==> src/rtl/error_response_slave.sv <==
// Default/error slave: completes every Avalon-MM access with an error response
// and fill data, and logs each offending command into a small CSR block.
module error_response_slave #(
   parameter int                ADDR_W    = 16,
   parameter int                DATA_W    = 32,
   parameter int                BURST_W   = 4,
   parameter logic [1:0]        RESP_CODE = 2'b10,
   parameter logic [DATA_W-1:0] READ_FILL = '0,
   parameter int                CNT_W     = 16
) (
   input  logic               clk,
   input  logic               reset,
   input  logic [ADDR_W-1:0]  avs_s0_address,
   input  logic               avs_s0_read,
   input  logic               avs_s0_write,
   input  logic [DATA_W-1:0]  avs_s0_writedata,
   input  logic [BURST_W-1:0] avs_s0_burstcount,
   output logic               avs_s0_waitrequest,
   output logic [DATA_W-1:0]  avs_s0_readdata,
   output logic               avs_s0_readdatavalid,
   output logic               avs_s0_writeresponsevalid,
   output logic [1:0]         avs_s0_response,
   input  logic [1:0]         avs_csr_address,
   input  logic               avs_csr_read,
   input  logic               avs_csr_write,
   input  logic [31:0]        avs_csr_writedata,
   output logic [31:0]        avs_csr_readdata,
   output logic               irq
);

   typedef enum logic [1:0] {IDLE, RBURST, WBURST} state_e;

   localparam logic [BURST_W-1:0] ONE = BURST_W'(1);

   state_e               state_q, state_d;
   logic [BURST_W-1:0]   beats_q, beats_d;
   logic                 wrsp_q, wrsp_d;

   logic                 log_en, log_wr, proto_set;
   logic [BURST_W-1:0]   n_eff;

   logic [CNT_W-1:0]     cnt_q, cnt_d;
   logic                 sat_q, sat_d;
   logic                 fv_q, fv_d;
   logic                 proto_q, proto_d;
   logic [ADDR_W-1:0]    first_q, first_d;
   logic [ADDR_W-1:0]    last_addr_q, last_addr_d;
   logic                 last_wr_q, last_wr_d;
   logic                 irq_en_q, irq_en_d;
   logic [31:0]          csr_rdata_q, csr_rdata_d;
   logic [31:0]          csr_mux;
   logic                 ctrl_wr, clr;

   logic                 unused_ok;
   assign unused_ok = ^{avs_s0_writedata, avs_csr_writedata[31:2]};

   assign n_eff = (avs_s0_burstcount == '0) ? ONE : avs_s0_burstcount;

   // ---------------- FSM: state register ----------------
   always_ff @(posedge clk or negedge reset) begin
      if (!reset) begin
         state_q <= IDLE;
         beats_q <= '0;
         wrsp_q  <= 1'b0;
      end else begin
         state_q <= state_d;
         beats_q <= beats_d;
         wrsp_q  <= wrsp_d;
      end
   end

   // ---------------- FSM: next state ----------------
   // Commands are only taken in IDLE; a simultaneous read+write is served as a read.
   always_comb begin
      state_d   = state_q;
      beats_d   = beats_q;
      wrsp_d    = 1'b0;
      log_en    = 1'b0;
      log_wr    = 1'b0;
      proto_set = 1'b0;
      case (state_q)
         IDLE: begin
            if (avs_s0_read) begin
               log_en    = 1'b1;
               proto_set = avs_s0_write;
               state_d   = RBURST;
               beats_d   = n_eff;
            end else if (avs_s0_write) begin
               log_en = 1'b1;
               log_wr = 1'b1;
               if (n_eff == ONE) begin
                  wrsp_d = 1'b1;
               end else begin
                  state_d = WBURST;
                  beats_d = n_eff - 1'b1;
               end
            end
         end
         RBURST: begin
            beats_d = beats_q - 1'b1;
            if (beats_q == ONE) state_d = IDLE;
         end
         WBURST: begin
            proto_set = avs_s0_read;
            if (avs_s0_write) begin
               beats_d = beats_q - 1'b1;
               if (beats_q == ONE) begin
                  wrsp_d  = 1'b1;
                  state_d = IDLE;
               end
            end
         end
         default: state_d = IDLE;
      endcase
   end

   // ---------------- FSM: outputs ----------------
   always_comb begin
      avs_s0_waitrequest        = (state_q == RBURST);
      avs_s0_readdatavalid      = (state_q == RBURST);
      avs_s0_writeresponsevalid = wrsp_q;
      avs_s0_readdata           = avs_s0_readdatavalid ? READ_FILL : '0;
      avs_s0_response           = (avs_s0_readdatavalid || wrsp_q) ? RESP_CODE : 2'b00;
   end

   // ---------------- Logging and CSR next state ----------------
   assign ctrl_wr = avs_csr_write && (avs_csr_address == 2'd3);
   assign clr     = ctrl_wr && avs_csr_writedata[1];

   // Clear is applied first so a command logged in the same cycle survives it.
   always_comb begin
      cnt_d       = clr ? '0 : cnt_q;
      sat_d       = clr ? 1'b0 : sat_q;
      fv_d        = clr ? 1'b0 : fv_q;
      proto_d     = (clr ? 1'b0 : proto_q) | proto_set;
      first_d     = clr ? '0 : first_q;
      last_addr_d = clr ? '0 : last_addr_q;
      last_wr_d   = clr ? 1'b0 : last_wr_q;
      irq_en_d    = ctrl_wr ? avs_csr_writedata[0] : irq_en_q;
      if (log_en) begin
         if (cnt_d == '1) sat_d = 1'b1;
         else             cnt_d = cnt_d + 1'b1;
         if (!fv_d) begin
            fv_d    = 1'b1;
            first_d = avs_s0_address;
         end
         last_addr_d = avs_s0_address;
         last_wr_d   = log_wr;
      end
   end

   always_comb begin
      csr_mux = '0;
      case (avs_csr_address)
         2'd0: begin
            csr_mux[0]            = fv_q;
            csr_mux[1]            = proto_q;
            csr_mux[2]            = sat_q;
            csr_mux[16 +: CNT_W]  = cnt_q;
         end
         2'd1: csr_mux[ADDR_W-1:0] = first_q;
         2'd2: begin
            csr_mux[ADDR_W-1:0] = last_addr_q;
            csr_mux[31]         = last_wr_q;
         end
         default: csr_mux[0] = irq_en_q;
      endcase
      csr_rdata_d = avs_csr_read ? csr_mux : '0;
   end

   always_ff @(posedge clk or negedge reset) begin
      if (!reset) begin
         cnt_q       <= '0;
         sat_q       <= 1'b0;
         fv_q        <= 1'b0;
         proto_q     <= 1'b0;
         first_q     <= '0;
         last_addr_q <= '0;
         last_wr_q   <= 1'b0;
         irq_en_q    <= 1'b0;
         csr_rdata_q <= '0;
      end else begin
         cnt_q       <= cnt_d;
         sat_q       <= sat_d;
         fv_q        <= fv_d;
         proto_q     <= proto_d;
         first_q     <= first_d;
         last_addr_q <= last_addr_d;
         last_wr_q   <= last_wr_d;
         irq_en_q    <= irq_en_d;
         csr_rdata_q <= csr_rdata_d;
      end
   end

   assign avs_csr_readdata = csr_rdata_q;
   assign irq              = irq_en_q & fv_q;

endmodule

==> config.mk <==
export PLATFORM = ihp-sg13g2
export DESIGN_NAME = error_response_slave
export DESIGN_NICKNAME = d
export VERILOG_FILES = /design/src/rtl/error_response_slave.sv
export SDC_FILE = /design/constraint.sdc
export NUM_CORES = 1
export LEC_CHECK = 0
export ABC_AREA = 0
export BUFFER_PORTS_ARGS = -buffer_cell sg13g2_buf_2
export CAP_MARGIN = 25
export CORE_MARGIN = 20
export CORE_UTILIZATION = 45
export DETAILED_ROUTE_END_ITERATION = 10
export PLACE_DENSITY = 0.76
export SLEW_MARGIN = 30
export SYNTH_ARGS = -nofsm -noshare
export SYNTH_HDL_FRONTEND = slang
export SYNTH_SLANG_ARGS = --single-unit
==> constraint.sdc <==
create_clock -name clk -period 1.4 [get_ports clk]
set_clock_uncertainty 0.1 [all_clocks]
set_input_delay 0 -clock clk [delete_from_list [all_inputs] [get_ports clk]]
set_output_delay 0 -clock clk [all_outputs]
set_load 0.02 [all_outputs]
Yosys cells after proc, flatten, opt, wreduce, memory -nomap -nowiden
Index checks and enable logic that the tools add are counted.
Widths: inputs -> output; s select.
Cells by class
  bitwise gates (word level): 2
  equal/unequal tests: 11
  muxes and demuxes: 48
  reduce and logical (&&, ||, !) cells: 10
  add/subtract/negate cells: 3
Operator list (number)
  $mux 16: 8
  $mux 32: 1
  $pmux 13 s2: 1
  $mux 4: 5
  $mux 1: 19
  $add 16x1->16 const B: 1
  $eq 16x16->1 const B: 1
  $mux 15: 1
  $mux 2: 6
  $pmux 2 s3: 2
  $pmux 4 s3: 1
  $eq 4x1->1 const B: 2
  $sub 4x1->4 const B: 2
  $eq 2x2->1 const B: 3
  $ne 3x3->1 const B: 2
  $pmux 1 s2: 3
  $eq 2x1->1 const B: 2
  $logic_not 2->1: 2
  $logic_not 4->1: 1
  $reduce_and 4->1: 1
  $pmux 1 s3: 1
  $reduce_and 3->1: 1
  $reduce_bool 3->1: 1
  $logic_and 1x1->1: 2
  other kinds (5): 5
Word-level totals
  flip-flop bits (word level): 92
  word-level logic and storage cells: 86
  input port bits: 92

Logic depth before layout (Yosys ltp)
Gate-level depths: netlist of run 1.
  word-level depth: 7
  mapped depth: 8
  mapped depth without buffers: 4

Worst setup path before layout of run 1
No wires, ideal clock.
  path kind: reg2reg
  from: register cnt_q[1]
  to: register cnt_q[12]
  arrival: 0.896 ns
  setup time: 0.138 ns
  setup slack: 0.266 ns
  cell stages (with the launch flop): 6
  path through: dfrbpq_1 > and3_1 > and3_1 > buf_1 > nand4_1 > a221oi_1
On the way
  longest elaborated chain between the ends: 4
Ends and longest elaborated chain
  start, declared: line 42  | logic [CNT_W-1:0] cnt_q, cnt_d;
  start signal, assigned: line 183  | cnt_q <= cnt_d;
  $mux 16 (*): line 132  | cnt_d = clr ? '0 : cnt_q;
  $add 16x1->16 or $eq 16x16->1 (tied branches): line 142, 141
  $mux 16 (*): line 141  | if (cnt_d == '1) sat_d = 1'b1;
  $mux 16 (*): line 140  | if (log_en) begin
  via cnt_d[12]: line 42
The timed path passes the listed nets; every way through them passes the cells marked *.
A chain may end at the register's enable or synchronous reset.

Worst setup path after layout of run 1
  from: input avs_s0_read
  to: register beats_q[3]
On the way
  longest elaborated chain between the ends: 2
Ends and longest elaborated chain
  start, declared: line 14  | input logic avs_s0_read,
  $ne 3x3->1 (no line) or $mux 4 (tied branches)
  $reduce_and 4->1 (no line) or $pmux 4 s3 (tied branches)
  end signal, assigned: line 67  | beats_q <= beats_d;
  end, declared: line 36  | logic [BURST_W-1:0] beats_q, beats_d;
Several ways; a longest one is shown, not always the timed one.

==> results of run 1 <==
[critical path, stage by stage]
cell and delay, ps:
dlygate4sd3_1 360, buf_2 110, buf_1 130, nor3_1 220, nand2b_1 90, dlygate4sd3_1 390, a22oi_1 110, o21ai_1 70
[worst max-delay path by stage]
stage	end	slack [ps]	cells past startpoint
2_1_floorplan	cnt_q[12]	270	5
3_3_place_gp	first_q[7]	140	7
3_5_place_dp	first_q[7]	80	7
4_1_cts	first_q[7]	50	8
5_1_grt	beats_q[3]	9	8
6_report	beats_q[3]	50	8
[final cells by class]
cell class,instances,area share
sequential,92,0.4695
multi-input combinational,282,0.2907
timing repair buffer,153,0.1633
clock buffer,17,0.04082
tie,33,0.02495
inverter,15,0.008505
clock inverter,4,0.002268
[power by group through the flow]
stage / Sequential, mW / Combinational [mW] / Clock [mW]
floorplan: 4.60 / 0.922 / 0
global placement: 4.60 / 1.23 / 0
detailed placement: 4.61 / 1.28 / 0
CTS: 4.58 / 1.37 / 1.52
global route: 4.62 / 1.52 / 1.62
finish: 4.58 / 1.37 / 1.49
[metal layers]
metal | routed length (microns) | track usage
Metal2 | 7993 | 0.1699
Metal5 | 0 | 0
Metal4 | 343 | 0.001081
Metal3 | 6674 | 0.1143
[flip-flops by register name, indices dropped and copies added, names as in the netlist]
name	cells
avs_s0_writeresponsevalid	1
avs_csr_readdata	32
beats_q	4
cnt_q	16
first_q	16
last_wr_q	1
irq_en_q	1
proto_q	1
sat_q	1
fv_q	1
last_addr_q	16
state_q	2
[repair_timing]
item | CTS | global route
endpoints found under the hold margin | 77 | 0
gates resized for setup | 0 | 2
endpoints found under the setup margin | 0 | 8
setup buffers | 0 | 1
hold buffers | 35 | 0
[layout by cell type, fill, tap and decap left out, types with 7 or more instances in the layout]
master | synthesis | routed
nor2b_1 | 22 | 22
a21o_1 | 18 | 18
dlygate4sd3_1 | 0 | 35
a21oi_1 | 7 | 7
buf_8 | 5 | 16
o21ai_1 | 36 | 36
dfrbpq_1 | 92 | 92
and2_1 | 38 | 38
tielo | 1 | 33
nor2_1 | 14 | 14
nand2_1 | 44 | 44
buf_2 | 7 | 77
inv_1 | 15 | 19
nand4_1 | 11 | 11
buf_1 | 42 | 41
nand3_1 | 11 | 11
a22oi_1 | 22 | 22
nor3_1 | 9 | 9
[cell families after synthesis]
kind of cell / count (synthesis) / synth area share
buffers and inverters: 73 / 0.07894
DFF: 92 / 0.5684
xor gates and xnor gates: 9 / 0.01647
muxes: 4 / 0.01167
other: 1 / 0.0009152
AOI/OAI and AO/OA: 88 / 0.1173
and+or+nand+nor: 181 / 0.2064
==> reports/metrics.cfg, run 1 <==
[floorplanning]
die_area_sq_um=29840
io-pin-count=162
rows=34
nWellTaps=0
die_w_microns=172.8
die_h_microns=172.8
initial_core_util=0.4658
coreArea_sq_um=17030

[worst_setup_path]
crit_required_ps=1510
path_max_fanout=5
reg2reg_from=cnt_q[2]
timing.rr.end=cnt_q[12]
crit_type=in2reg
crit_start=avs_s0_read
cp.arrival_ps=1460
critPathLaunchType=primary input
reg2reg_depth=5
regToRegSetupSlack_ps=80
cp-end-kind=flip-flop

[layout]
final_core_util=0.5638
multiInputGateArea_sq_um=2791
syn_to_final_growth_pct=21.05
fillers=892
antenna_cells=0
layout.area.seq_sq_um=4507
drive_gt1_frac=0.1661
fin_cells=596
nNetsFinal=686
final_area_sq_um=9600

[detailed_routing]
drtIter0Drc=124
vias=3465
ant_nets=0
routed_wl_microns=15010
firstDrtPassIters=4
drc=0
avgViaCountPerCell=5.814
wl_per_cell_microns=25.18

[synth]
avgSynthCellArea_sq_um=17.70
syn_area_sq_um=7931
synth.top_cell.area_share=0.5684
yosys-top-cells-count=92 x dfrbpq_1, 44 x nand2_1, 42 x buf_1
syn_inst=448
ys_ff_latch=92
synth_cell_type_count=32
synthTopCellsByArea=dfrbpq_1 57%, and2_1 4.3%, o21ai_1 4.1%
ys.flop_type=dfrbpq_1
ys_seq_area_frac=0.5684
ys_warn_count=1
synth.most_common_cell=dfrbpq_1
yosys.area.top_type=dfrbpq_1

[sta]
post-route-min-period_ps=1353
final-hold-violation-count=0
setup_slack_ps=47.46
maxSlewViolCount=0
post-route-period-util=0.9661
hold_ws_ps=29.99
worstMarginPinSlew_ps=338.1
fin_setup_tns_ps=0
rsz0062_at_grt=no
drv_fanout=1
fmax_mhz=739.4
slew_headroom=0.8651
setup_viol=0

[clocking]
cts_tree=done
htree_levels=4
clockRootBuffer=buf_4
cts.clk_slew.worst_paths_ps=40
clock_path_buffers=2
cts.sinks=92
cts_buffers=17
clock_latency_ps=340

[placed_design]
place_ws_ps=84.19
post-place-cells=539
placed_cell_area_sq_um=8604
dp_hpwl_microns=11400
port_buffers=66
routabilityCongestion=0.5646

[power_and_ir_drop]
power_density_nw_per_um2=775.4
p_int_mw=5.856
ir_worst_vdd_mv=8.905
netSwitchingFraction=0.2132
pwr-share-comb=0.184
p_leak_nw=527.4
p_clk_frac=0.200
switchingPower_mw=1.587
totalPowerFinal_mw=7.444
pwr-share-seq=0.615

[grt]
antenna_found_initial=0
grt_use_total=0.06980
grt_pass1_vias=3711
grt_start_max_net_pins=17
grt-ovfl-total=0
grt_pass1_wl_microns=23560

[outcome]
status=complete, but fails checks
violations=max-fanout violations

[worst_hold_path]
hp-class=in2reg
hold_end=proto_q
min_from=avs_csr_write
holdPathStages=5

[run]
cap_violations=0

(Power assumes the default switching activity.)
==> run 2, diff against run 1 <==
--- a/config.mk
+++ b/config.mk
@@ -8,10 +8,12 @@
 export ABC_AREA = 0
 export BUFFER_PORTS_ARGS = -buffer_cell sg13g2_buf_2
 export CAP_MARGIN = 25
+export CELL_PAD_IN_SITES_DETAIL_PLACEMENT = 0
+export CELL_PAD_IN_SITES_GLOBAL_PLACEMENT = 1
 export CORE_MARGIN = 20
-export CORE_UTILIZATION = 45
+export CORE_UTILIZATION = 40
 export DETAILED_ROUTE_END_ITERATION = 10
-export PLACE_DENSITY = 0.76
+export PLACE_DENSITY = 0.85
 export SLEW_MARGIN = 30
 export SYNTH_ARGS = -nofsm -noshare
 export SYNTH_HDL_FRONTEND = slang
==> reports/metrics.cfg, run 2 (synthesized netlist as in run 1, its figures left out) <==
[outcome]
status=complete, but fails checks
violations=max-fanout violations

[power_and_ir_drop]
netSwitchingFraction=0.2073  ; -0.005926
p_int_mw=6.692  ; +14%
p_leak_nw=650.0  ; +23%
pwr-share-seq=0.544  ; -0.071
p_clk_frac=0.295  ; +0.095
switchingPower_mw=1.750  ; +10%
power_density_nw_per_um2=851.1  ; +9.8%
ir_worst_vdd_mv=11.34  ; +27%
pwr-share-comb=0.161  ; -0.023

[worst_setup_path]
reg2reg_from=cnt_q[2]
crit_required_ps=1460  ; -50 ps
path_max_fanout=8  ; +3
regToRegSetupSlack_ps=70  ; about the same
crit_type=in2reg
reg2reg_depth=5  ; unchanged
timing.rr.end=cnt_q[14]
cp.arrival_ps=1390  ; -70 ps
cp-end-kind=flip-flop
critPathLaunchType=primary input

[clocking]
cts.sinks=92  ; unchanged
clock_latency_ps=290  ; -50 ps
cts_tree=done
clock_path_buffers=2  ; unchanged
cts.clk_slew.worst_paths_ps=30  ; about the same
cts_buffers=17  ; unchanged
htree_levels=4  ; unchanged
clockRootBuffer=buf_8

[floorplanning]
initial_core_util=0.4144  ; -0.05140
coreArea_sq_um=19140  ; +12%
die_w_microns=180.8  ; +4.7%
io-pin-count=162  ; unchanged
rows=36  ; +5.9%
die_area_sq_um=32690  ; +9.5%
die_h_microns=180.8  ; +4.7%
nWellTaps=0  ; unchanged

[layout]
largest_register_ffs=32  ; unchanged
nNetsFinal=684  ; -0.29%
final_cell_mix=92 x dfrbpq_1, 72 x buf_2, 47 x buf_1
syn_to_final_growth_pct=25.10
final_core_util=0.5184  ; -0.04544
antenna_cells=0  ; unchanged
fillers=1036  ; +16%
drive_gt1_frac=0.1616  ; -0.004491
mostFrequentLayoutCell=dfrbpq_1

[sta]
setup_viol=0  ; unchanged
worstMarginPinSlew_ps=405.2  ; +67.05 ps
final-hold-violation-count=0  ; unchanged
setup_slack_ps=61.94  ; +14.47 ps
hold_ws_ps=23.45  ; -6.541 ps
slew_headroom=0.8384  ; -0.02674
post-route-min-period_ps=1338  ; -14.47 ps
post-route-period-util=0.9558  ; -0.01034
drv_fanout=1  ; unchanged
maxSlewViolCount=0  ; unchanged
fmax_mhz=747.3  ; +1.1%

[detailed_routing]
firstDrtPassIters=4  ; unchanged
drc=0  ; unchanged
routed_wl_microns=15230  ; +1.5%
ant_nets=0  ; unchanged
wl_per_cell_microns=25.64  ; +1.8%
dr_wl_metal4_microns=238  ; -31%
drtIter0Drc=140  ; +13%
avgViaCountPerCell=5.854  ; +0.68%
wl_metal3_microns=6700  ; +0.39%
metal2Wirelength_microns=8273  ; +3.5%
vias=3477  ; +0.35%

[worst_hold_path]
hold_end=cnt_q[12]
min_from=avs_csr_write
holdPathStages=4  ; -1
hp-class=in2reg

[grt]
antenna_found_initial=0  ; unchanged
grt_pass1_vias=3625  ; -2.3%
grt_use_total=0.06331  ; -0.006487
grt_pass1_wl_microns=23820  ; +1.1%
grt_start_max_net_pins=17  ; unchanged
grt-ovfl-total=0  ; unchanged

[placed_design]
routabilityCongestion=0.5500  ; -2.6%
place_ws_ps=47.31  ; -36.88 ps
dp_hpwl_microns=11670  ; +2.4%
port_buffers=66  ; unchanged

[run]
cap_violations=0  ; unchanged

[run 2: changes by cell type in the layout (fill, tap and decap cells not counted), sizes merged]
cell | previous run | this run
dlygate4sd3 | 35 | 30
buf | 135 | 138
[run 2: how the worst max path moves through the flow]
stage,from,endpoint,cells past startpoint
final,avs_csr_address[1],first_q[10],8
after global routing,avs_csr_address[0],first_q[0],9
after CTS,avs_csr_address[0],first_q[4],8
after floorplan,cnt_q[1],cnt_q[12],5
after detailed placement,state_q[1],first_q[13],6
after global placement,state_q[1],first_q[13],6
[run 2: power by group through the flow]
stage	Clock, mW	Combinational (mW)	Sequential (mW)
after global placement	0	1.25	4.60
after floorplan	0	0.922	4.60
after detailed placement	0	1.29	4.63
after global routing	2.62	1.51	4.63
final	2.49	1.36	4.59
after CTS	2.53	1.35	4.59
[run 2: final cells by class]
cell class	count	area, sq um	share of cell area
multi-input cells	282	2791	0.2813
flip-flops and latches	92	4507	0.4543
clock inverters	4	21.77	0.002195
repair buffers	151	1531	0.1544
tie cells	33	239.5	0.02414
clock buffers	17	749.3	0.07553
inverters	15	81.65	0.008230
[run 2: timing repair]
item / 4_1_cts / 5_1_grt
resized for setup: 0 / 2
setup buffers: 0 / 1
endpoints found under the hold margin: 73 / 0
hold buffers: 30 / 0
endpoints found under the setup margin: 0 / 14
[run 2: stage by stage]
step / instances / TNS (ps) / power [mW] / area, sq um
floorplan: 480 / 0 / 5.525 / 8163
global placement: 542 / 0 / 5.849 / 8647
detailed placement: 542 / 0 / 5.912 / 8647
CTS: 593 / 0 / 8.475 / 9908
global route: 594 / -13.23 / 8.757 / 9921
finish: 594 / 0 / 8.443 / 9921
[run 2: worst max-delay path: stages]
cell	delay [ps]
dlygate4sd3_1	380
buf_2	120
nand4_1	80
buf_1	160
buf_1	180
buf_1	220
nand2_1	130
o21ai_1	120
[run 2: metal layers]
| layer | vias up | GRT usage | part of all wire |
|---|---|---|---|
| Metal1 | 1826 | - | - |
| Metal2 | 1596 | 0.1578 | 0.54 |
| Metal3 | 53 | 0.1017 | 0.44 |
| Metal4 | 2 | 0 | 0.016 |
| Metal5 | - | 0 | 0.0011 |
==> run 3, diff against run 2 <==
--- a/config.mk
+++ b/config.mk
@@ -14,6 +14,7 @@
 export CORE_UTILIZATION = 40
 export DETAILED_ROUTE_END_ITERATION = 10
 export PLACE_DENSITY = 0.85
+export RECOVER_POWER = 50
 export SLEW_MARGIN = 30
 export SYNTH_ARGS = -nofsm -noshare
 export SYNTH_HDL_FRONTEND = slang
==> reports/metrics.cfg, run 3 (synthesized netlist as in run 1, its figures left out) <==
[sta]
slew_headroom=0.8434  ; +0.004981
post-route-min-period_ps=1336  ; -2.322 ps
drv_fanout=1  ; unchanged
fin_setup_tns_ps=0  ; unchanged
fmax_mhz=748.6  ; +0.17%
setup_viol=0  ; unchanged
final-hold-violation-count=0  ; unchanged
hold_ws_ps=25.15  ; +1.699 ps
worstMarginPinSlew_ps=392.7  ; -12.49 ps
maxSlewViolCount=0  ; unchanged
post-route-period-util=0.9541  ; -0.001659

[worst_setup_path]
crit_family=simple AND/OR/NAND/NOR gates
critPathLaunchType=flip-flop
cp-end-kind=flip-flop
path_max_fanout=8  ; unchanged
cp.arrival_ps=1370  ; -20 ps
critPathMaxStageDelay_ps=230  ; -150 ps
crit_type=reg2reg
crit_required_ps=1430  ; -30 ps
cp_slowest_cell=dfrbpq_1
cp_cell_sequence=and3_1 > and3_1 > buf_1 > nand3_1 > a221oi_1
regToRegSetupSlack_ps=60  ; about the same
crit_top_cell=and3_1
crit_buf_inv=1  ; -4

[grt]
grt_pass1_wl_microns=23820  ; unchanged
antenna_found_initial=0  ; unchanged
grt_use_total=0.06331  ; unchanged
grt_start_max_net_pins=17  ; unchanged
grt_pass1_vias=3625  ; unchanged
grt-ovfl-total=0  ; unchanged

[detailed_routing]
wl_per_cell_microns=25.60  ; -0.13%
firstDrtPassIters=4  ; unchanged
vias=3477  ; unchanged
avgViaCountPerCell=5.854  ; unchanged
routed_wl_microns=15210  ; -0.13%
ant_nets=0  ; unchanged
drtIter0Drc=156  ; +11%
drc=0  ; unchanged

[layout]
final_cell_mix=92 x dfrbpq_1, 83 x buf_1, 44 x nand2_1
drive_gt1_frac=0.1010  ; -0.06061
fillers=1053  ; +1.6%
antenna_cells=0  ; unchanged
largest_register_ffs=32  ; unchanged
syn_to_final_growth_pct=24.27
mostFrequentLayoutCell=dfrbpq_1
nNetsFinal=684  ; unchanged

[floorplanning]
die_w_microns=180.8  ; unchanged
coreArea_sq_um=19140  ; unchanged
rows=36  ; unchanged
io-pin-count=162  ; unchanged
initial_core_util=0.4144  ; unchanged
die_h_microns=180.8  ; unchanged
nWellTaps=0  ; unchanged
die_area_sq_um=32690  ; unchanged

[clocking]
cts.sinks=92  ; unchanged
htree_levels=4  ; unchanged
clockRootBuffer=buf_8
cts_tree=done
clock_path_buffers=2  ; unchanged
cts.clk_slew.worst_paths_ps=30  ; about the same
cts_buffers=17  ; unchanged
clock_latency_ps=290  ; about the same

[outcome]
status=complete, but fails checks
violations=max-fanout violations

[power_and_ir_drop]
ir_worst_vdd_mv=11.27  ; -0.61%
totalPowerFinal_mw=8.425  ; -0.22%
power_density_nw_per_um2=854.8  ; +0.44%
p_leak_nw=648.4  ; -0.23%

[worst_hold_path]
hp-class=in2reg

[placed_design]
port_buffers=66  ; unchanged
dp_hpwl_microns=11670  ; unchanged
routabilityCongestion=0.5500  ; unchanged

[run]
cap_violations=0  ; unchanged

## run 3: cell count changes in the layout (fill, tap and decap cells not counted)
cell,before,now
buf_1,47,83
buf_2,72,36
## run 3: through the flow
stage / utilization / cell area (sq um) / worst slack (ps) / instances
2_1_floorplan: - / 8163 / 266.1 / 480
3_3_place_gp: 0.4518 / 8647 / 66.69 / 542
3_5_place_dp: 0.4518 / 8647 / 47.31 / 542
4_1_cts: 0.5177 / 9908 / 33.91 / 593
5_1_grt: 0.5150 / 9856 / -13.22 / 594
6_report: 0.5150 / 9856 / 64.26 / 594
## run 3: power breakdown
group	total, mW	switching [mW]	internal, mW
sequential	4.59	0.220	4.37
combinational	1.34	0.755	0.588
clock	2.49	0.775	1.72
## run 3: worst min-delay path, stage by stage
cell and delay [ps]:
buf_2 60, nand3_1 70, nor2_1 130, a221oi_1 80
## run 3: routing by layer
layer,part of all wire,track usage,vias to the layer above,wire length [microns]
Metal5,0,0,-,0
Metal4,0.020,0,0,310
Metal3,0.44,0.1017,58,6698
Metal2,0.54,0.1578,1592,8200
Metal1,-,-,1827,-
## run 3: final timing paths
check                                   start  depth (start not counted)              endpoint
worst min-delay path            avs_csr_write                          4             cnt_q[12]
worst max-delay path                 cnt_q[2]                          5             cnt_q[14]
max in group asynchronous               reset                          4              cnt_q[9]
min in group asynchronous               reset                          2  avs_csr_readdata[14]
worst max register to register       cnt_q[2]                          5             cnt_q[14]
worst min register to register     first_q[1]                          2            first_q[1]
## run 3: layout make-up
type	instances	area (sq um)	share of cell area
Timing Repair Buffer	151	1466	0.1487
Sequential cell	92	4507	0.4573
Inverter	15	81.65	0.008284
Clock inverter	4	21.77	0.002209
Clock buffer	17	749.3	0.07603
Tie cell	33	239.5	0.02430
Multi-Input combinational cell	282	2791	0.2831
## run 3: timing repair
action                                  CTS  global route
setup buffers                             0             1
endpoints found under the setup margin    0            14
hold buffers                             30             0
resized for setup                         0             2
hold endpoints to repair                 73             0
